**config.mk**
```make
export PLATFORM = asap7
export DESIGN_NAME = add64
export DESIGN_NICKNAME = d
export VERILOG_FILES = /design/src/rtl/add64.sv
export SDC_FILE = /design/constraint.sdc
export NUM_CORES = 1
export LEC_CHECK = 0
export BUFFER_PORTS_ARGS = -buffer_cell BUFx2_ASAP7_75t_R
export CAP_MARGIN = 5
export CORE_ASPECT_RATIO = 1.1
export CORE_UTILIZATION = 30
export CORNER = WC
export DETAILED_ROUTE_END_ITERATION = 10
export PLACE_DENSITY = 0.6
export SYNTH_ARGS = -nofsm -noshare
export SYNTH_HDL_FRONTEND = slang
export SYNTH_SLANG_ARGS = --single-unit
```
**constraint.sdc**
```tcl
# times in ps, capacitances in fF
create_clock -name clk -period 4360 [get_ports clk]
set_input_delay 0 -clock clk [delete_from_list [all_inputs] [get_ports clk]]
set_output_delay 0 -clock clk [all_outputs]
set_load 2 [all_outputs]
```
**src/rtl/add64.sv**
```systemverilog
`default_nettype none
// ============================================================================
//  Module      : add64
//  Description : 64-bit signed adder built from a ripple chain of 1-bit full
//                adders, with a registered sum and signed-overflow flag.
//                One-cycle latency, one operand pair accepted per cycle.
//  Revision    : 1.0 - initial release
// ============================================================================

// ----------------------------------------------------------------------------
//  add64_fa : single-bit full adder, the building block of the carry chain
// ----------------------------------------------------------------------------
module add64_fa (
   input  logic i_a,
   input  logic i_b,
   input  logic i_cin,
   output logic o_sum,
   output logic o_cout
);

   assign o_sum  = i_a ^ i_b ^ i_cin;
   assign o_cout = (i_a & i_b) | (i_a & i_cin) | (i_b & i_cin);

endmodule

// ----------------------------------------------------------------------------
//  add64 : top level
// ----------------------------------------------------------------------------
module add64 (
   input  logic        clk,
   input  logic        rst,
   input  logic [63:0] a,
   input  logic [63:0] b,
   output logic [63:0] ans,
   output logic        overflow
);

   localparam int c_WIDTH = 64;

   // w_carry[i] is the carry into bit i; w_carry[c_WIDTH] is the carry out of
   // the MSB, used only for overflow detection and never exposed as a port.
   logic [c_WIDTH:0]   w_carry;
   logic [c_WIDTH-1:0] w_sum;
   logic               w_overflow;

   logic [c_WIDTH-1:0] r_ans;
   logic               r_overflow;

   assign w_carry[0] = 1'b0;

   // One full adder per bit position, carries rippling LSB to MSB.
   generate
      for (genvar gi = 0; gi < c_WIDTH; gi++) begin : g_bit
         add64_fa u_fa (
            .i_a    (a[gi]),
            .i_b    (b[gi]),
            .i_cin  (w_carry[gi]),
            .o_sum  (w_sum[gi]),
            .o_cout (w_carry[gi+1])
         );
      end
   endgenerate

   // Signed overflow: the carry into the sign bit disagrees with the carry out
   // of it. This is identical to "operands share a sign the result lacks", so
   // mixed-sign operands can never raise it.
   assign w_overflow = w_carry[c_WIDTH-1] ^ w_carry[c_WIDTH];

   // Output register: reset wins over capture and discards the sampled pair.
   always_ff @(posedge clk) begin
      if (rst) begin
         r_ans      <= '0;
         r_overflow <= 1'b0;
      end else begin
         r_ans      <= w_sum;
         r_overflow <= w_overflow;
      end
   end

   assign ans      = r_ans;
   assign overflow = r_overflow;

endmodule
`default_nettype wire

```
**asap7_excerpts/config.mk**
```make
# From asap7/config.mk (excerpt)
# The design's config.mk overrides what is set with ?=.
export DONT_USE_CELLS          = *x1p*_ASAP7* *xp*_ASAP7*
export DONT_USE_CELLS          += SDF* ICG*
export MIN_ROUTING_LAYER       ?= M2
export MIN_CLK_ROUTING_LAYER   ?= M4
export MAX_ROUTING_LAYER       ?= M7
```
**asap7_excerpts/tech.lef**
```lef
# From asap7/lef/asap7_tech_1x_201209.lef (excerpt)
LAYER M2
  TYPE ROUTING ;
  DIRECTION HORIZONTAL ;
  WIDTH 0.018 ;
  PITCH 0.045 0.036 ;
END M2
LAYER M3
  TYPE ROUTING ;
  DIRECTION VERTICAL ;
  PITCH 0.036 ;
  WIDTH 0.018 ;
END M3
LAYER M4
  TYPE ROUTING ;
  DIRECTION HORIZONTAL ;
  PITCH 0.048 ;
  WIDTH 0.024 ;
END M4
LAYER M5
  TYPE ROUTING ;
  DIRECTION VERTICAL ;
  PITCH 0.048 ;
  WIDTH 0.024 ;
END M5
LAYER M6
  TYPE ROUTING ;
  DIRECTION HORIZONTAL ;
  PITCH 0.064 ;
  WIDTH 0.032 ;
END M6
LAYER M7
  TYPE ROUTING ;
  DIRECTION VERTICAL ;
  PITCH 0.064 ;
  WIDTH 0.032 ;
  TYPE ROUTING ;
  DIRECTION VERTICAL ;
END M7
# From asap7/lef/asap7sc7p5t_28_R_1x_220121a.lef (excerpt)
SITE asap7sc7p5t
  CLASS CORE ;
  SIZE 0.054 BY 0.270 ;
END asap7sc7p5t
```
**asap7_excerpts/setRC.tcl**
```tcl
# From asap7/setRC.tcl (excerpt)
# Resistance in kohm and capacitance in fF, per um of wire. Final timing uses extracted values instead.
set_layer_rc -layer M2 -resistance 4.62311E-02 -capacitance 1.84542E-01
set_layer_rc -layer M3 -resistance 3.63251E-02 -capacitance 1.53955E-01
set_layer_rc -layer M4 -resistance 2.03083E-02 -capacitance 1.89434E-01
set_layer_rc -layer M5 -resistance 1.93005E-02 -capacitance 1.71593E-01
set_layer_rc -layer M6 -resistance 1.18619E-02 -capacitance 1.76146E-01
set_layer_rc -layer M7 -resistance 1.25311E-02 -capacitance 1.47030E-01
set_wire_rc -signal -resistance 3.23151E-02 -capacitance 1.73323E-01
set_wire_rc -clock -resistance 5.13971E-02 -capacitance 1.44549E-01
```
**asap7_excerpts/cells.lib**
```liberty
/* Parts of the Liberty data used for synthesis and timing (excerpt, values as in the source).
   Cells: for some kinds of gate, the type with the most total area after synthesis of the first
   run. Some cells of the worst setup path after synthesis of the first run are included. Delay
   tables are given for some arcs of that path. Units and nominal conditions, the same in each file,
   are given once. Everything else is left out. */
/* asap7/lib/NLDM/asap7sc7p5t_AO_RVT_SS_nldm_211120.lib.gz */
library (asap7sc7p5t_AO_RVT_SS_nldm_211120) {
  delay_model : table_lookup;
  capacitive_load_unit (1,ff);
  leakage_power_unit : "1pW";
  time_unit : "1ps";
  voltage_unit : "1V";
  nom_temperature : 100;
  nom_voltage : 0.63;
  operating_conditions (PVT_0P63V_100C) {
    process : 1;
    temperature : 100;
    voltage : 0.63;
  }
  lu_table_template (delay_template_7x7_x1) {
    variable_1 : input_net_transition;
    variable_2 : total_output_net_capacitance;
  }
  cell (AOI21x1_ASAP7_75t_R) {
    area : 0.11664;
    pin (Y) {
      direction : output;
      function : "(!A1 * !B) + (!A2 * !B)";
      max_capacitance : 23.04;
      timing () {
        related_pin : "A1";
        timing_sense : negative_unate;
        timing_type : combinational;
        cell_rise (delay_template_7x7_x1) {
          index_1 ("5, 10, 20, 40, 80, 160, 320");
          index_2 ("0.36, 0.72, 1.44, 2.88, 5.76, 11.52, 23.04");
          values ( \
            "12.0445, 14.5027, 19.2358, 28.4941, 46.7844, 83.2488, 156.093", \
            "13.2334, 15.7095, 20.5111, 29.8034, 48.1686, 84.6802, 157.545", \
            "15.4834, 18.0804, 22.9073, 32.2839, 50.7573, 87.3244, 160.186", \
            "18.338, 21.5428, 27.2015, 37.0366, 55.6323, 92.2663, 165.26", \
            "22.2582, 26.2221, 33.3225, 45.2268, 65.6688, 102.351, 175.213", \
            "27.0795, 32.3916, 41.392, 56.5063, 81.243, 122.279, 195.439", \
            "33.5849, 40.2557, 51.9397, 71.538, 102.862, 152.812, 235.795" \
          );
        }
      }
    }
    pin (A1) {
      direction : input;
      capacitance : 1.02945;
      rise_capacitance : 1.02081;
      fall_capacitance : 1.02945;
    }
    pin (A2) {
      direction : input;
      capacitance : 0.885352;
      rise_capacitance : 0.885352;
      fall_capacitance : 0.883103;
    }
    pin (B) {
      direction : input;
      capacitance : 1.06635;
      rise_capacitance : 1.06635;
      fall_capacitance : 1.06424;
    }
  }
}
/* asap7/lib/NLDM/asap7sc7p5t_INVBUF_RVT_SS_nldm_220122.lib.gz */
library (asap7sc7p5t_INVBUF_RVT_SS_nldm_211120) {
  cell (BUFx12f_ASAP7_75t_R) {
    area : 0.26244;
    leakage_power () {
      value : 11315.4;
    }
    pin (Y) {
      direction : output;
      function : "A";
      max_capacitance : 368.64;
    }
    pin (A) {
      direction : input;
      capacitance : 2.17579;
      rise_capacitance : 2.17579;
      fall_capacitance : 2.17482;
    }
  }
  cell (INVx1_ASAP7_75t_R) {
    area : 0.04374;
    leakage_power () {
      value : 707.158;
    }
    pin (Y) {
      direction : output;
      function : "!A";
      max_capacitance : 46.08;
    }
    pin (A) {
      direction : input;
      capacitance : 0.578766;
      rise_capacitance : 0.578766;
      fall_capacitance : 0.578112;
    }
  }
}
/* asap7/lib/NLDM/asap7sc7p5t_SEQ_RVT_SS_nldm_220123.lib */
library (asap7sc7p5t_SEQ_RVT_SS_nldm_220123) {
  cell (DFFHQNx1_ASAP7_75t_R) {
    area : 0.2916;
    leakage_power () {
      value : 3148.24;
    }
    pin (QN) {
      direction : output;
      function : "IQN";
      max_capacitance : 46.08;
    }
    pin (CLK) {
      direction : input;
      capacitance : 0.446638;
      rise_capacitance : 0.446567;
      fall_capacitance : 0.446638;
    }
    pin (D) {
      direction : input;
      capacitance : 0.524726;
      rise_capacitance : 0.524726;
      fall_capacitance : 0.518657;
    }
    ff (IQN,IQNN) {
      clocked_on : "CLK";
      next_state : "!D";
    }
  }
}
/* asap7/lib/NLDM/asap7sc7p5t_SIMPLE_RVT_SS_nldm_211120.lib.gz */
library (asap7sc7p5t_SIMPLE_RVT_SS_nldm_211120) {
  lu_table_template (delay_template_7x7_x1) {
    variable_1 : input_net_transition;
    variable_2 : total_output_net_capacitance;
  }
  cell (AND3x1_ASAP7_75t_R) {
    area : 0.08748;
    pin (Y) {
      direction : output;
      function : "(A * B * C)";
      max_capacitance : 46.08;
      timing () {
        related_pin : "A";
        timing_sense : positive_unate;
        timing_type : combinational;
        cell_rise (delay_template_7x7_x1) {
          index_1 ("5, 10, 20, 40, 80, 160, 320");
          index_2 ("0.72, 1.44, 2.88, 5.76, 11.52, 23.04, 46.08");
          values ( \
            "32.363, 38.2503, 48.4639, 67.4339, 104.471, 178.087, 325.214", \
            "33.5846, 39.4372, 49.68, 68.6199, 105.639, 179.299, 326.463", \
            "36.3848, 42.2546, 52.4902, 71.4648, 108.483, 182.143, 329.266", \
            "42.2451, 48.0964, 58.3239, 77.2968, 114.34, 188.013, 335.146", \
            "51.2541, 57.2655, 67.7861, 86.8712, 123.962, 197.656, 344.785", \
            "64.2065, 70.3738, 81.1003, 100.238, 137.65, 211.459, 358.514", \
            "83.2078, 89.9313, 100.73, 120.083, 157.588, 231.931, 379.383" \
          );
        }
      }
    }
    pin (A) {
      direction : input;
      capacitance : 0.548668;
      rise_capacitance : 0.547046;
      fall_capacitance : 0.548668;
    }
    pin (B) {
      direction : input;
      capacitance : 0.511133;
      rise_capacitance : 0.511133;
      fall_capacitance : 0.501984;
    }
    pin (C) {
      direction : input;
      capacitance : 0.510343;
      rise_capacitance : 0.510343;
      fall_capacitance : 0.499426;
    }
  }
  cell (FAx1_ASAP7_75t_R) {
    area : 0.20412;
    leakage_power () {
      value : 2874.07;
    }
    pin (CON) {
      direction : output;
      function : "(!A * !B) + (!A * !CI) + (!B * !CI)";
      max_capacitance : 46.08;
    }
    pin (SN) {
      direction : output;
      function : "(A * B * !CI) + (A * !B * CI) + (!A * B * CI) + (!A * !B * !CI)";
      max_capacitance : 46.08;
    }
    pin (A) {
      direction : input;
      capacitance : 1.68142;
      rise_capacitance : 1.68142;
      fall_capacitance : 1.67812;
    }
    pin (B) {
      direction : input;
      capacitance : 1.83977;
      rise_capacitance : 1.83875;
      fall_capacitance : 1.83977;
    }
    pin (CI) {
      direction : input;
      capacitance : 1.3961;
      rise_capacitance : 1.3915;
      fall_capacitance : 1.3961;
    }
  }
  cell (NOR2x2_ASAP7_75t_R) {
    area : 0.1458;
    leakage_power () {
      value : 2705.06;
    }
    pin (Y) {
      direction : output;
      function : "(!A * !B)";
      max_capacitance : 92.16;
    }
    pin (A) {
      direction : input;
      capacitance : 1.81013;
      rise_capacitance : 1.75854;
      fall_capacitance : 1.81013;
    }
    pin (B) {
      direction : input;
      capacitance : 1.92722;
      rise_capacitance : 1.92722;
      fall_capacitance : 1.9247;
    }
  }
}
```
* After elaboration in Yosys (flattened, before gate mapping)
Index checks and enable logic that the tools add are counted.
** Storage, ports and cells
- Register bits after elaboration :: 65
- Bits of input ports :: 130
- Logic and storage cells :: 446
- Output and inout bits :: 65
** Operators by class
- Bitwise gates (word level) :: 444
** Operators by type and width (count)
- 1-bit bitwise AND :: 190
- 1-bit XOR :: 128
- 1-bit bitwise OR :: 126

* Depth between registers and ports, before layout
Gate-level depths: netlist of the first run.
- Word-level depth :: 191
- Depth in mapped cells :: 127
- Gate-level depth less buffers :: 127

* By module
Synthesis of the first run repeated with hierarchy kept, for this count alone.
** Unflattened totals
- Cells, all modules :: 397
- Area, all modules :: 54.719 µm²
** Modules (own cells, without submodules)
- add64 :: cells an instance 205, times used 1, seq. area each 18.954 µm², area an instance 32.324 µm²
- add64_fa :: cells an instance 3, times used 64, seq. area each 0.000 µm², area an instance 0.350 µm²

* Least setup slack after synthesis of the first run
OpenSTA, ideal clock, no wires.
- Kind :: input to register
- Start :: input port a[0]
- End :: register r_overflow (netlist: overflow)
- Arrival :: 3712.4 ps
- Required time :: 4330.1 ps
- Setup slack :: 617.6 ps
- Library setup time :: 29.9 ps
- Path buffers :: 0
- Stages :: 127
- Cells stage by stage :: AND2x2 FAx1 INVx1 FAx1 INVx1 FAx1 INVx1 FAx1 INVx1 FAx1 INVx1 FAx1 INVx1 FAx1 INVx1 FAx1 INVx1 FAx1 [... 91 more ...] FAx1 INVx1 FAx1 INVx1 FAx1 INVx1 FAx1 INVx1 FAx1 INVx1 FAx1 INVx1 FAx1 INVx1 FAx1 AND3x1 INVx1 AOI21x1
** On the way
- Longest elaborated chain between the ends :: 191
- Elaborated cells on any way between the ends :: 254
- Those cells by class :: bitwise (254)
** RTL lines
- start: declaration :: RTL line 32 : input logic [63:0] a,
- 1-bit bitwise AND * :: RTL line 22 : assign o_cout = (i_a & i_b) | (i_a & i_cin) | (i_b & i_cin);
- 1-bit bitwise AND :: RTL line 22
- 1-bit bitwise OR :: RTL line 22
- 1-bit bitwise OR * :: RTL line 22
- 1-bit bitwise AND :: RTL line 22
- 1-bit bitwise OR :: RTL line 22
- 1-bit bitwise OR * :: RTL line 22
- 1-bit bitwise AND :: RTL line 22
- [... 174 more ...]
- 1-bit bitwise OR :: RTL line 22
- 1-bit bitwise OR * :: RTL line 22
- 1-bit bitwise AND :: RTL line 22
- 1-bit bitwise OR :: RTL line 22
- 1-bit bitwise OR * :: RTL line 22
- 1-bit bitwise AND :: RTL line 22
- 1-bit bitwise OR (2 in series) :: RTL line 22
- 1-bit XOR * :: RTL line 67 : assign w_overflow = w_carry[c_WIDTH-1] ^ w_carry[c_WIDTH];
- end signal: assignment :: RTL line 76 : r_overflow <= w_overflow;
- end: declaration :: RTL line 47 : logic r_overflow;
Every way passes the cells marked *; elsewhere a longest branch is shown, timed or not.
A chain may end at the register's enable or synchronous reset.

* Worst setup path in the final report of the first run
- Start :: input port a[0]
- End :: register r_ans[62] (netlist: ans[62])
** On the way
- Longest elaborated chain between the ends :: 185
- Elaborated cells on any way between the ends :: 246
- Those cells by class :: bitwise (246)
** RTL lines
- 1-bit bitwise AND * :: RTL line 22
- 1-bit bitwise AND :: RTL line 22
- 1-bit bitwise OR :: RTL line 22
- 1-bit bitwise OR * :: RTL line 22
- 1-bit bitwise AND :: RTL line 22
- 1-bit bitwise OR :: RTL line 22
- 1-bit bitwise OR * :: RTL line 22
- 1-bit bitwise AND :: RTL line 22
- [... 169 more ...]
- 1-bit bitwise OR * :: RTL line 22
- 1-bit bitwise AND :: RTL line 22
- 1-bit bitwise OR :: RTL line 22
- 1-bit bitwise OR * :: RTL line 22
- 1-bit bitwise AND :: RTL line 22
- 1-bit bitwise OR :: RTL line 22
- 1-bit bitwise OR * :: RTL line 22
- 1-bit XOR * :: RTL line 21 : assign o_sum = i_a ^ i_b ^ i_cin;
- end signal: assignment :: RTL line 75 : r_ans <= w_sum;
- end: declaration :: RTL line 46 : logic [c_WIDTH-1:0] r_ans;
Marked as above.

* The excerpt's cells in the synthesized netlist of the first run
** Cells by type
- DFFHQNx1 :: count 65, total area 18.954 µm²
- FAx1 :: count 62, total area 12.655 µm²
- NOR2x2 :: count 51, total area 7.436 µm²
- INVx1 :: count 127, total area 5.555 µm²
- BUFx12f :: count 6, total area 1.575 µm²
- AOI21x1 :: count 1, total area 0.117 µm²
- AND3x1 :: count 1, total area 0.087 µm²
- types not in the excerpt (6) :: count 19, total area 1.910 µm²
- total :: count 332, total area 48.289 µm²

* Slew, load and delay along the worst setup path after synthesis of the first run
OpenSTA, ideal clock, no wires.
** Start of the path
- Kind :: input to register
- Input arrival :: 0.0 ps
** Arc by arc
- AND2x2 :: arc A -> Y, edge in and out fall -> fall, slew at the input 0.0 ps, fanout 1, load 1.40 fF, cell delay 28.0 ps, arrival at the output 28.0 ps
- FAx1 :: arc CI -> CON, edge in and out fall -> rise, slew at the input 15.3 ps, fanout 1, load 0.58 fF, cell delay 28.9 ps, arrival at the output 56.9 ps
- INVx1 :: arc A -> Y, edge in and out rise -> fall, slew at the input 51.0 ps, fanout 1, load 1.40 fF, cell delay 25.6 ps, arrival at the output 82.4 ps
- FAx1 :: arc CI -> CON, edge in and out fall -> rise, slew at the input 26.5 ps, fanout 1, load 0.58 fF, cell delay 32.2 ps, arrival at the output 114.6 ps
- INVx1 :: arc A -> Y, edge in and out rise -> fall, slew at the input 52.4 ps, fanout 1, load 1.40 fF, cell delay 25.9 ps, arrival at the output 140.5 ps
- FAx1 :: arc CI -> CON, edge in and out fall -> rise, slew at the input 26.9 ps, fanout 1, load 0.58 fF, cell delay 32.3 ps, arrival at the output 172.7 ps
- INVx1 :: arc A -> Y, edge in and out rise -> fall, slew at the input 52.5 ps, fanout 1, load 1.40 fF, cell delay 25.9 ps, arrival at the output 198.6 ps
- FAx1 :: arc CI -> CON, edge in and out fall -> rise, slew at the input 26.9 ps, fanout 1, load 0.58 fF, cell delay 32.3 ps, arrival at the output 230.9 ps
- INVx1 :: arc A -> Y, edge in and out rise -> fall, slew at the input 52.5 ps, fanout 1, load 1.40 fF, cell delay 25.9 ps, arrival at the output 256.7 ps
- FAx1 :: arc CI -> CON, edge in and out fall -> rise, slew at the input 26.9 ps, fanout 1, load 0.58 fF, cell delay 32.3 ps, arrival at the output 289.0 ps
- INVx1 :: arc A -> Y, edge in and out rise -> fall, slew at the input 52.5 ps, fanout 1, load 1.40 fF, cell delay 25.9 ps, arrival at the output 314.9 ps
- FAx1 :: arc CI -> CON, edge in and out fall -> rise, slew at the input 26.9 ps, fanout 1, load 0.58 fF, cell delay 32.3 ps, arrival at the output 347.2 ps
- [... 103 more ...]
- FAx1 :: arc CI -> CON, edge in and out fall -> rise, slew at the input 26.9 ps, fanout 1, load 0.58 fF, cell delay 32.3 ps, arrival at the output 3370.7 ps
- INVx1 :: arc A -> Y, edge in and out rise -> fall, slew at the input 52.5 ps, fanout 1, load 1.40 fF, cell delay 25.9 ps, arrival at the output 3396.6 ps
- FAx1 :: arc CI -> CON, edge in and out fall -> rise, slew at the input 26.9 ps, fanout 1, load 0.58 fF, cell delay 32.3 ps, arrival at the output 3428.8 ps
- INVx1 :: arc A -> Y, edge in and out rise -> fall, slew at the input 52.5 ps, fanout 1, load 1.40 fF, cell delay 25.9 ps, arrival at the output 3454.7 ps
- FAx1 :: arc CI -> CON, edge in and out fall -> rise, slew at the input 26.9 ps, fanout 1, load 0.58 fF, cell delay 32.3 ps, arrival at the output 3487.0 ps
- INVx1 :: arc A -> Y, edge in and out rise -> fall, slew at the input 52.5 ps, fanout 1, load 1.40 fF, cell delay 25.9 ps, arrival at the output 3512.8 ps
- FAx1 :: arc CI -> CON, edge in and out fall -> rise, slew at the input 26.9 ps, fanout 1, load 0.58 fF, cell delay 32.3 ps, arrival at the output 3545.1 ps
- INVx1 :: arc A -> Y, edge in and out rise -> fall, slew at the input 52.5 ps, fanout 1, load 1.40 fF, cell delay 25.9 ps, arrival at the output 3571.0 ps
- FAx1 :: arc CI -> CON, edge in and out fall -> rise, slew at the input 26.9 ps, fanout 3, load 2.48 fF, cell delay 57.1 ps, arrival at the output 3628.1 ps
- AND3x1 :: arc A -> Y, edge in and out rise -> rise, slew at the input 100.9 ps, fanout 1, load 0.58 fF, cell delay 53.5 ps, arrival at the output 3681.5 ps
- INVx1 :: arc A -> Y, edge in and out rise -> fall, slew at the input 20.7 ps, fanout 1, load 1.03 fF, cell delay 15.2 ps, arrival at the output 3696.8 ps
- AOI21x1 :: arc A1 -> Y, edge in and out fall -> rise, slew at the input 15.7 ps, fanout 1, load 0.52 fF, cell delay 15.7 ps, arrival at the output 3712.4 ps
** End of the path
- Arrival :: 3712.4 ps
- Required time :: 4330.1 ps
- Setup slack :: 617.6 ps

==> results of run 1 <==
routing by layer:
layer,up-vias,GRT usage,part of all wire,routed length (µm)
M4,112,0.0376,0.12,145
M6,0,0,0,0
M1,1658,-,-,-
M2,2101,0.112,0.28,346
M3,277,0.130,0.52,631
M7,-,0,0,0
M5,0,0.0389,0.083,102
layout make-up:
cell class	instances	share of cell area
Tap cell	96	0.0331
Multi-Input combinational cell	133	0.262
Inverter	127	0.0657
Clock inverter	1	0.000863
Clock buffer	14	0.0193
Sequential cell	65	0.224
Timing Repair Buffer	455	0.395
cell usage in the layout (no fill, tap or decap), types with 2 or more instances in the layout:
master,count
BUFx2,453
INVx1,127
DFFHQNx1,65
FAx1,62
NOR2x2,51
NOR2x1,13
BUFx4,9
XNOR2x1,2
BUFx10,2
BUFx4f,2
per-stage QoR:
stage,cell area [µm²],std cells,worst slack [ps],power [W],util
finish,84.5,891,366,0.0000483,0.542
global route,84.5,891,99.8,0.0000502,0.542
CTS,75.0,761,406,0.0000452,0.481
detailed placement,63.8,616,374,0.0000324,0.409
global placement,63.8,616,430,0.0000322,0.409
floorplan,48.3,332,618,0.0000274,-
power groups by stage:
stage / clock network (W) / logic [W] / registers, W
after floorplan: 0 / 0.00000978 / 0.0000176
after global placement: 0 / 0.0000146 / 0.0000177
after detailed placement: 0 / 0.0000147 / 0.0000177
after CTS: 0.0000102 / 0.0000178 / 0.0000172
after global routing: 0.0000107 / 0.0000222 / 0.0000173
final: 0.00000997 / 0.0000211 / 0.0000172
cell families (layout without fill, tap and decap cells):
family / after synthesis / in the layout / share of synthesized area
xor gates and xnor gates: 3 / 3 / 0.0106
buffers and inverters: 134 / 597 / 0.149
and+or+nand+nor: 67 / 67 / 0.183
DFF: 65 / 65 / 0.393
AOI/OAI and AO/OA: 1 / 1 / 0.00242
adders and majority gates: 62 / 62 / 0.262
state kept, by name, summed over array words and instances (netlist names):
| register | count |
|---|---|
| overflow | 1 |
| ans | 64 |
worst min path at each step:
stage	depth (start not counted)	endpoint	from
6_report	5	ans[56]	b[56]
5_1_grt	5	ans[54]	b[54]
4_1_cts	3	ans[32]	rst
3_5_place_dp	3	ans[0]	b[0]
3_3_place_gp	3	overflow	a[63]
2_1_floorplan	2	overflow	a[63]
worst max-delay path: cells and delay by family:
| family | cells | cell delay, ps |
|---|---|---|
| fa+ha+maj | 62 | 2200 |
| buf+inv | 65 | 1801 |
| simple gates | 2 | 50 |
==> metrics.md, run 1 <==
| Metric | Value |
|---|---|
| Outcome | `completed` |
| Buffer count from post-CTS setup fixing | `0` |
| Vias in the first global route | `4144` |
| FP Rows | `48` |
| Yosys cell types | `13` |
| Final worst-path cycle share | `0.916` |
| First-pass GRT wire length | `1.75 mm` |
| Crit path from | `a[0]` |
| Via count | `4148` |
| Seq pwr share | `0.356` |
| Synth cell count leaders | `127 x INVx1, 65 x DFFHQNx1, 62 x FAx1, 51 x NOR2x2, 13 x NOR2x1` |
| Inserted Clock Buffers | `9` |
| Wire per inst | `1.37 µm` |
| Comb pwr share | `0.438` |
| Core area | `156 µm²` |
| Via-to-Cell Ratio | `4.66` |
| Switching share of power | `0.298` |
| DP Wirelength | `836 µm` |
| Register area share after synthesis | `0.393` |
| Hold WC Path Type | `in2reg` |
| Initial DRC count | `55` |
| Final hold viol count | `0` |
| Synthesis Warnings | `1` |
| Mapped Nets | `524` |
| Chip Height | `15.3 µm` |
| Layout cell share with drive strength beyond 1 | `0.658` |
| NumNets Final | `983` |
| Die footprint | `216 µm²` |
| Synth top area share | `0.393` |
| Crit end category | `flop` |
| Hold Slack | `7.45 ps` |
| Pre-antenna DRT Iters | `3` |
| Synth area leader | `DFFHQNx1` |
| Total gr overflow | `0` |
| CTS Root Cell | `BUFx4` |
| Max_slew headroom | `0.289` |
| Min cycle time layout | `3994 ps` |
| CP Launch Type | `primary input` |
| Count leader, synth | `INVx1` |
| Worst EP arrival | `4064 ps` |
| # hold bufs at CTS | `130` |
| Largest net degree at the start of global routing | `35` |
| Required time of the critical path | `4430 ps` |
| Mapped cell area | `48.3 µm²` |
| Storage element area | `19.0 µm²` |
| Setup CP Type | `in2reg` |
| Multi-input gate area | `22.1 µm²` |
| Unrepaired setup endpoints after global routing | `no` |
| Pins Over Slew Limit | `0` |
| Worst Setup EP | `ans[62]` |
| Peak supply drop | `0.154 mV` |
| Residual DRC | `0` |
| H-Tree Depth | `3` |
| Area contributors post-synth | `DFFHQNx1 39%, FAx1 26%, NOR2x2 15%` |
| Clk pwr share | `0.206` |
| Clk buf depth | `2` |
| Static Leak | `921 nW` |
| Flop and latch count out of synthesis | `65` |
| Fraction of registers with async set/reset | `0` |
| CP max stage delay | `98 ps` |
| # clock sinks | `65` |
| Ports | `195` |
| Starting Density | `0.309` |
| Layout filler cell count | `746` |
| Crit-path slowest cell | `FAx1` |
| # diodes | `0` |
| NetSw | `0.0000144 W` |
| DIE WIDTH | `14.1 µm` |
| MaxCap Viol Count | `0` |
| Final setup violation count | `0` |
| Fmax | `250 MHz` |
| Setup_tns | `0 ps` |
| Reg clk slew, reported paths | `34 ps` |
| Post-Route WL | `1.23 mm` |
| Pwr Density | `571 nW/µm²` |
| CP most frequent cell | `FAx1` |
| IO Port Bufs | `194` |
| Worst-Margin Slew | `228 ps` |
| Mapped Cells | `332` |
| Avg Inst Size Synth | `0.145 µm²` |
| Area grow syn2layout | `75.0%` |
| Internal power | `0.0000330 W` |
| Final ANT Viol Nets | `0` |
| Final GP Congestion | `0.549` |
| Crit path max fanout | `3` |
| CTS tree | `built` |
| GRT Overall Usage | `0.0648` |
| Main synth FF type | `DFFHQNx1` |
Note: power is estimated with default switching activity, not from simulation.
==> run 2, diff against run 1 <==
--- a/config.mk
+++ b/config.mk
@@ -7,11 +7,12 @@
 export LEC_CHECK = 0
 export BUFFER_PORTS_ARGS = -buffer_cell BUFx2_ASAP7_75t_R
 export CAP_MARGIN = 5
-export CORE_ASPECT_RATIO = 1.1
+export CORE_ASPECT_RATIO = 1.4
 export CORE_UTILIZATION = 30
 export CORNER = WC
 export DETAILED_ROUTE_END_ITERATION = 10
 export PLACE_DENSITY = 0.6
+export REMOVE_ABC_BUFFERS = 1
 export SYNTH_ARGS = -nofsm -noshare
 export SYNTH_HDL_FRONTEND = slang
 export SYNTH_SLANG_ARGS = --single-unit
==> run 2 against run 1 <==
Flip-flop and latch count unchanged. First-iteration DRC count down 22%. Core utilization shrank 0.47 points. Critical endpoint is now overflow. Fmax decreased by 0.16%. Clock power rose by 8%. Worst hold slack lost 1.9 ps. Cell count rose by 1.9%.
==> metrics.md, run 2 (synthesized netlist as in run 1, its figures left out) <==
| Metric | Value |
|---|---|
| # diodes | `0 (unchanged)` |
| CP max stage delay | `62 ps (-36 ps)` |
| Ports | `195 (unchanged)` |
| Initial DRC count | `43 (-22%)` |
| Final GP Congestion | `0.549 (unchanged)` |
| Clk buf depth | `2 (unchanged)` |
| M4 routed wirelength | `134 µm (-7.6%)` |
| Via-to-Cell Ratio | `4.53 (-2.7%)` |
| DIE WIDTH | `12.7 µm (-9.7%)` |
| Crit-path slowest cell | `FAx1` |
| Worst EP arrival | `4072 ps (+8 ps)` |
| Min cycle time layout | `4000 ps (+6.28 ps)` |
| IO Port Bufs | `194 (unchanged)` |
| Unrepaired setup endpoints after global routing | `no` |
| Commonest cells after routing, fill and taps aside | `456 x BUFx2, 127 x INVx1, 65 x DFFHQNx1` |
| Required time of the critical path | `4432 ps (+2 ps)` |
| Peak supply drop | `0.237 mV (+54%)` |
| NumNets Final | `985 (+0.20%)` |
| FP Rows | `55 (+15%)` |
| Crit end category | `flop` |
| Residual DRC | `0 (unchanged)` |
| Core area | `159 µm² (+1.7%)` |
| DR WL M3 | `631 µm (unchanged)` |
| Layout cell share with drive strength beyond 1 | `0.659 (+0.00129)` |
| Reg clk slew, reported paths | `35 ps (about the same)` |
| Via count | `4113 (-0.84%)` |
| Pre-antenna DRT Iters | `4 (+1)` |
| # hold bufs at CTS | `130 (unchanged)` |
| Crit path max fanout | `3 (unchanged)` |
| Starting Density | `0.304 (-0.00529)` |
| Most common cell after layout, fill and taps aside | `BUFx2` |
| Outcome | `completed` |
| CP Launch Type | `primary input` |
| Post-Route WL | `1.20 mm (-2.4%)` |
| Final hold viol count | `0 (unchanged)` |
| First-pass GRT wire length | `1.82 mm (+3.8%)` |
| Area grow syn2layout | `76.5%` |
| Total gr overflow | `0 (unchanged)` |
| Final ANT Viol Nets | `0 (unchanged)` |
| Setup CP Type | `in2reg` |
| M2 WL | `320 µm (-7.5%)` |
| Pins Over Slew Limit | `0 (unchanged)` |
| Max_slew headroom | `0.357 (+0.0682)` |
| GRT Overall Usage | `0.0667 (+0.00185)` |
| Inserted Clock Buffers | `9 (unchanged)` |
| Final Util | `0.537 (-0.00475)` |
| Chip Height | `17.0 µm (+11%)` |
| Fmax | `250 MHz (-0.16%)` |
| CTS tree | `built` |
| DP Wirelength | `876 µm (+4.8%)` |
| Setup_tns | `0 ps (unchanged)` |
| Final worst-path cycle share | `0.917 (+0.00144)` |
| Worst-Margin Slew | `206 ps (-21.8 ps)` |
| Number of flip-flops in the largest register | `64 (unchanged)` |
| MaxCap Viol Count | `0 (unchanged)` |
| Largest net degree at the start of global routing | `32 (-8.6%)` |
| Static Leak | `927 nW (+0.61%)` |
| # clock sinks | `65 (unchanged)` |
| Die footprint | `216 µm² (+0.31%)` |
| Final setup violation count | `0 (unchanged)` |
| Pwr Density | `575 nW/µm² (+0.61%)` |
| Hold WC Path Type | `in2reg` |
| Wire per inst | `1.32 µm (-4.3%)` |
| Vias in the first global route | `4275 (+3.2%)` |
| H-Tree Depth | `3 (unchanged)` |
| Buffer count from post-CTS setup fixing | `0 (unchanged)` |
| CTS Root Cell | `BUFx4` |
==> run 2: cell types whose count changed in the layout (fill, tap and decap cells not counted) <==
cell | previous run | this run
BUFx2 | 453 | 456
INVx3 | 1 | 2
BUFx10 | 2 | 0
BUFx4f | 2 | 1
INVx5 | 0 | 1
BUFx24 | 0 | 1
==> run 2: path summary, 6_finish.rpt <==
kind	start	endpoint	slack [ps]	depth (start not counted)
setup / recovery	a[0]	overflow	360	130
hold / removal	b[11]	ans[11]	6	5
==> run 2: through the flow <==
step,std cells,hold WS (ps),setup slack (ps),total power (W),area [µm²]
global placement,630,49.1,370,0.0000321,64.2
global route,908,1.30,70.8,0.0000509,85.2
finish,908,5.53,360,0.0000490,85.2
CTS,776,-32.5,352,0.0000460,75.6
detailed placement,630,51.9,322,0.0000323,64.2
floorplan,325,-8.68,618,0.0000266,46.6
==> run 2: where the power goes <==
part | switching, W | internal (W)
logic | 0.00000909 | 0.0000112
registers | 0.000000490 | 0.0000165
clock network | 0.00000516 | 0.00000563
total | 0.0000147 | 0.0000333
==> run 2: layout make-up <==
class,count,area (µm²)
inverter,127,5.55
clock buffer,13,1.62
clock inverter,3,0.248
tap,110,3.21
multi-input combinational,133,22.1
timing repair buffer,457,33.5
sequential,65,19.0
fill,832,73.5
==> run 2: worst max-delay path: cells and delay by family <==
family                   cells  cell delay, ps
adder cells (fa/ha/maj)     62            2179
AND/OR/NAND/NOR              2              89
AO/OA/AOI/OAI                1              16
buffers and inverters       65            1776
==> run 2: per-layer routing <==
metal  track usage  part of all wire  vias to the layer above
M2           0.105              0.27                     2058
M4          0.0458              0.11                      127
M6               0                 0                        0
M1               -                 -                     1662
M7               0                 0                        -
M3           0.134              0.53                      264
M5          0.0453             0.090                        2
==> run 3, diff against run 2 <==
--- a/config.mk
+++ b/config.mk
@@ -11,7 +11,7 @@
 export CORE_UTILIZATION = 30
 export CORNER = WC
 export DETAILED_ROUTE_END_ITERATION = 10
-export PLACE_DENSITY = 0.6
+export PLACE_DENSITY_LB_ADDON = 0.08
 export REMOVE_ABC_BUFFERS = 1
 export SYNTH_ARGS = -nofsm -noshare
 export SYNTH_HDL_FRONTEND = slang
==> run 3 against run 2 <==
Count of clock-buffer cells in the layout is the same. Flip-flop and latch count unchanged. Largest cell class unchanged. Routed wire length down 8.8%. Sequential power barely moved. Setup slack better by 67 ps. First-iteration DRC count rose by 35%. Non-clock buffer count decreased by 7.
==> metrics.md, run 3 (synthesized netlist as in run 1, its figures left out) <==
| Metric | Value |
|---|---|
| Outcome | `completed` |
| Pre-antenna DRT Iters | `2 (-2)` |
| DIE WIDTH | `12.7 µm (unchanged)` |
| Final ANT Viol Nets | `0 (unchanged)` |
| Final Util | `0.533 (-0.00367)` |
| Worst-Margin Slew | `237 ps (+31.6 ps)` |
| Crit end category | `flop` |
| Max_slew headroom | `0.258 (-0.0989)` |
| Crit path max fanout | `3 (unchanged)` |
| Required time of the critical path | `4443 ps (+12 ps)` |
| Final Power | `0.0000490 W (about the same)` |
| Inserted Clock Buffers | `9 (unchanged)` |
| # clock sinks | `65 (unchanged)` |
| Layout cell share with drive strength beyond 1 | `0.656 (-0.00302)` |
| Buffer count from post-CTS setup fixing | `0 (unchanged)` |
| CP most frequent cell | `FAx1` |
| Final hold viol count | `0 (unchanged)` |
| # diodes | `0 (unchanged)` |
| Commonest cells after routing, fill and taps aside | `448 x BUFx2, 127 x INVx1, 65 x DFFHQNx1` |
| Chip Height | `17.0 µm (unchanged)` |
| Reg clk slew, reported paths | `35 ps (about the same)` |
| Via-to-Cell Ratio | `4.46 (-1.5%)` |
| CP max stage delay | `61 ps (about the same)` |
| First-pass GRT wire length | `1.71 mm (-5.9%)` |
| Final setup violation count | `0 (unchanged)` |
| Largest net degree at the start of global routing | `46 (+44%)` |
| DP Wirelength | `842 µm (-3.9%)` |
| Peak supply drop | `0.224 mV (-5.2%)` |
| Hold path startpoint | `rst` |
| Most common cell after layout, fill and taps aside | `BUFx2` |
| Sink of the worst hold path | `ans[38]` |
| Pre-CTS WS | `366 ps (+44.1 ps)` |
| Total gr overflow | `0 (unchanged)` |
| IO Port Bufs | `194 (unchanged)` |
| MaxCap Viol Count | `0 (unchanged)` |
| Min-Delay Path Depth | `3 (-2)` |
| Vias in the first global route | `4202 (-1.7%)` |
| Post-CTS resize count | `0` |
| Crit-path slowest cell | `FAx1` |
| Post-Route WL | `1.09 mm (-8.8%)` |
| Via count | `4019 (-2.3%)` |
| Final GP Congestion | `0.536 (-2.3%)` |
| Die footprint | `216 µm² (unchanged)` |
| Clk buf depth | `2 (unchanged)` |
| Fmax | `254 MHz (+1.7%)` |
| NumNets Final | `978 (-0.71%)` |
| Setup CP Type | `in2reg` |
| Static Leak | `918 nW (-0.92%)` |
| Wire per inst | `1.21 µm (-8.1%)` |
| Setup_tns | `0 ps (unchanged)` |
| Area grow syn2layout | `75.3%` |
| FP Rows | `55 (unchanged)` |
| CTS Root Cell | `BUFx4` |
| Starting Density | `0.304 (unchanged)` |
| Pins Over Slew Limit | `0 (unchanged)` |
| Number of flip-flops in the largest register | `64 (unchanged)` |
| Worst EP arrival | `4016 ps (-55 ps)` |
| Ports | `195 (unchanged)` |
| Pwr Density | `579 nW/µm² (+0.65%)` |
| Min cycle time layout | `3933 ps (-67.1 ps)` |
| CP Launch Type | `primary input` |
| Hold WC Path Type | `in2reg` |
| Core area | `159 µm² (unchanged)` |
| Residual DRC | `0 (unchanged)` |
| GRT Overall Usage | `0.0625 (-0.00418)` |
| H-Tree Depth | `3 (unchanged)` |
| Final setup margin | `427 ps (+67.1 ps)` |
| Final worst-path cycle share | `0.902 (-0.0154)` |
| Unrepaired setup endpoints after global routing | `no` |
| Initial DRC count | `58 (+35%)` |
| CTS tree | `built` |
run 3: changes by cell type in the layout (fill, tap and decap cells not counted):
cell    delta
BUFx5      -1
BUFx8      -1
BUFx3      +1
BUFx2      -8
BUFx4f     +2
INVx5      -1
INVx3      +1
run 3: cell type report:
type	instances	area, µm²
repair buffers	450	32.9
fillers	915	74.1
well taps	110	3.21
flip-flops and latches	65	19.0
clock inverters	3	0.219
multi-input cells	133	22.1
inverters	127	5.55
clock buffers	13	1.71
run 3: worst max-delay path, delay by kind of cell:
kind                       cells  cell delay (ps)
xor gates and xnor gates       1               52
buffers and inverters         65             1777
adders and majority gates     62             2130
and+or+nand+nor                2               47
run 3: metrics by stage:
stage | instances | area (µm²) | hold slack, ps
6_report | 901 | 84.7 | 2.11
3_5_place_dp | 630 | 64.1 | 49.7
5_1_grt | 901 | 84.7 | 1.22
4_1_cts | 778 | 75.7 | -32.6
3_3_place_gp | 630 | 64.1 | 49.0
2_1_floorplan | 325 | 46.6 | -8.68
run 3: timing repair:
item / 4_1_cts / 5_1_grt
endpoints found under the setup margin: 0 / 0
endpoints found under the hold margin: 65 / 33
hold buffers: 132 / 123
run 3: layer usage:
layer | up-vias | part of all wire | track usage | wire length, µm
M3 | 237 | 0.54 | 0.136 | 588
M6 | 0 | 0 | 0 | 0
M7 | - | 0 | 0 | 0
M5 | 0 | 0.10 | 0.0426 | 112
M1 | 1651 | - | - | -
M2 | 2000 | 0.26 | 0.0934 | 284
M4 | 131 | 0.096 | 0.0344 | 105
run 3: worst max path at each step:
stage / start / to / slack, ps / cells after the start
4_1_cts: b[0] / ans[63] / 392 / 130
2_1_floorplan: a[0] / overflow / 618 / 127
6_report: a[0] / ans[63] / 427 / 130
3_5_place_dp: a[0] / overflow / 366 / 128
3_3_place_gp: a[0] / overflow / 376 / 128
5_1_grt: a[0] / ans[63] / 126 / 130
run 3: power breakdown:
group	internal (W)	switching [W]
Clock	0.00000589	0.00000509
Sequential	0.0000165	0.000000462
Combinational	0.0000112	0.00000897
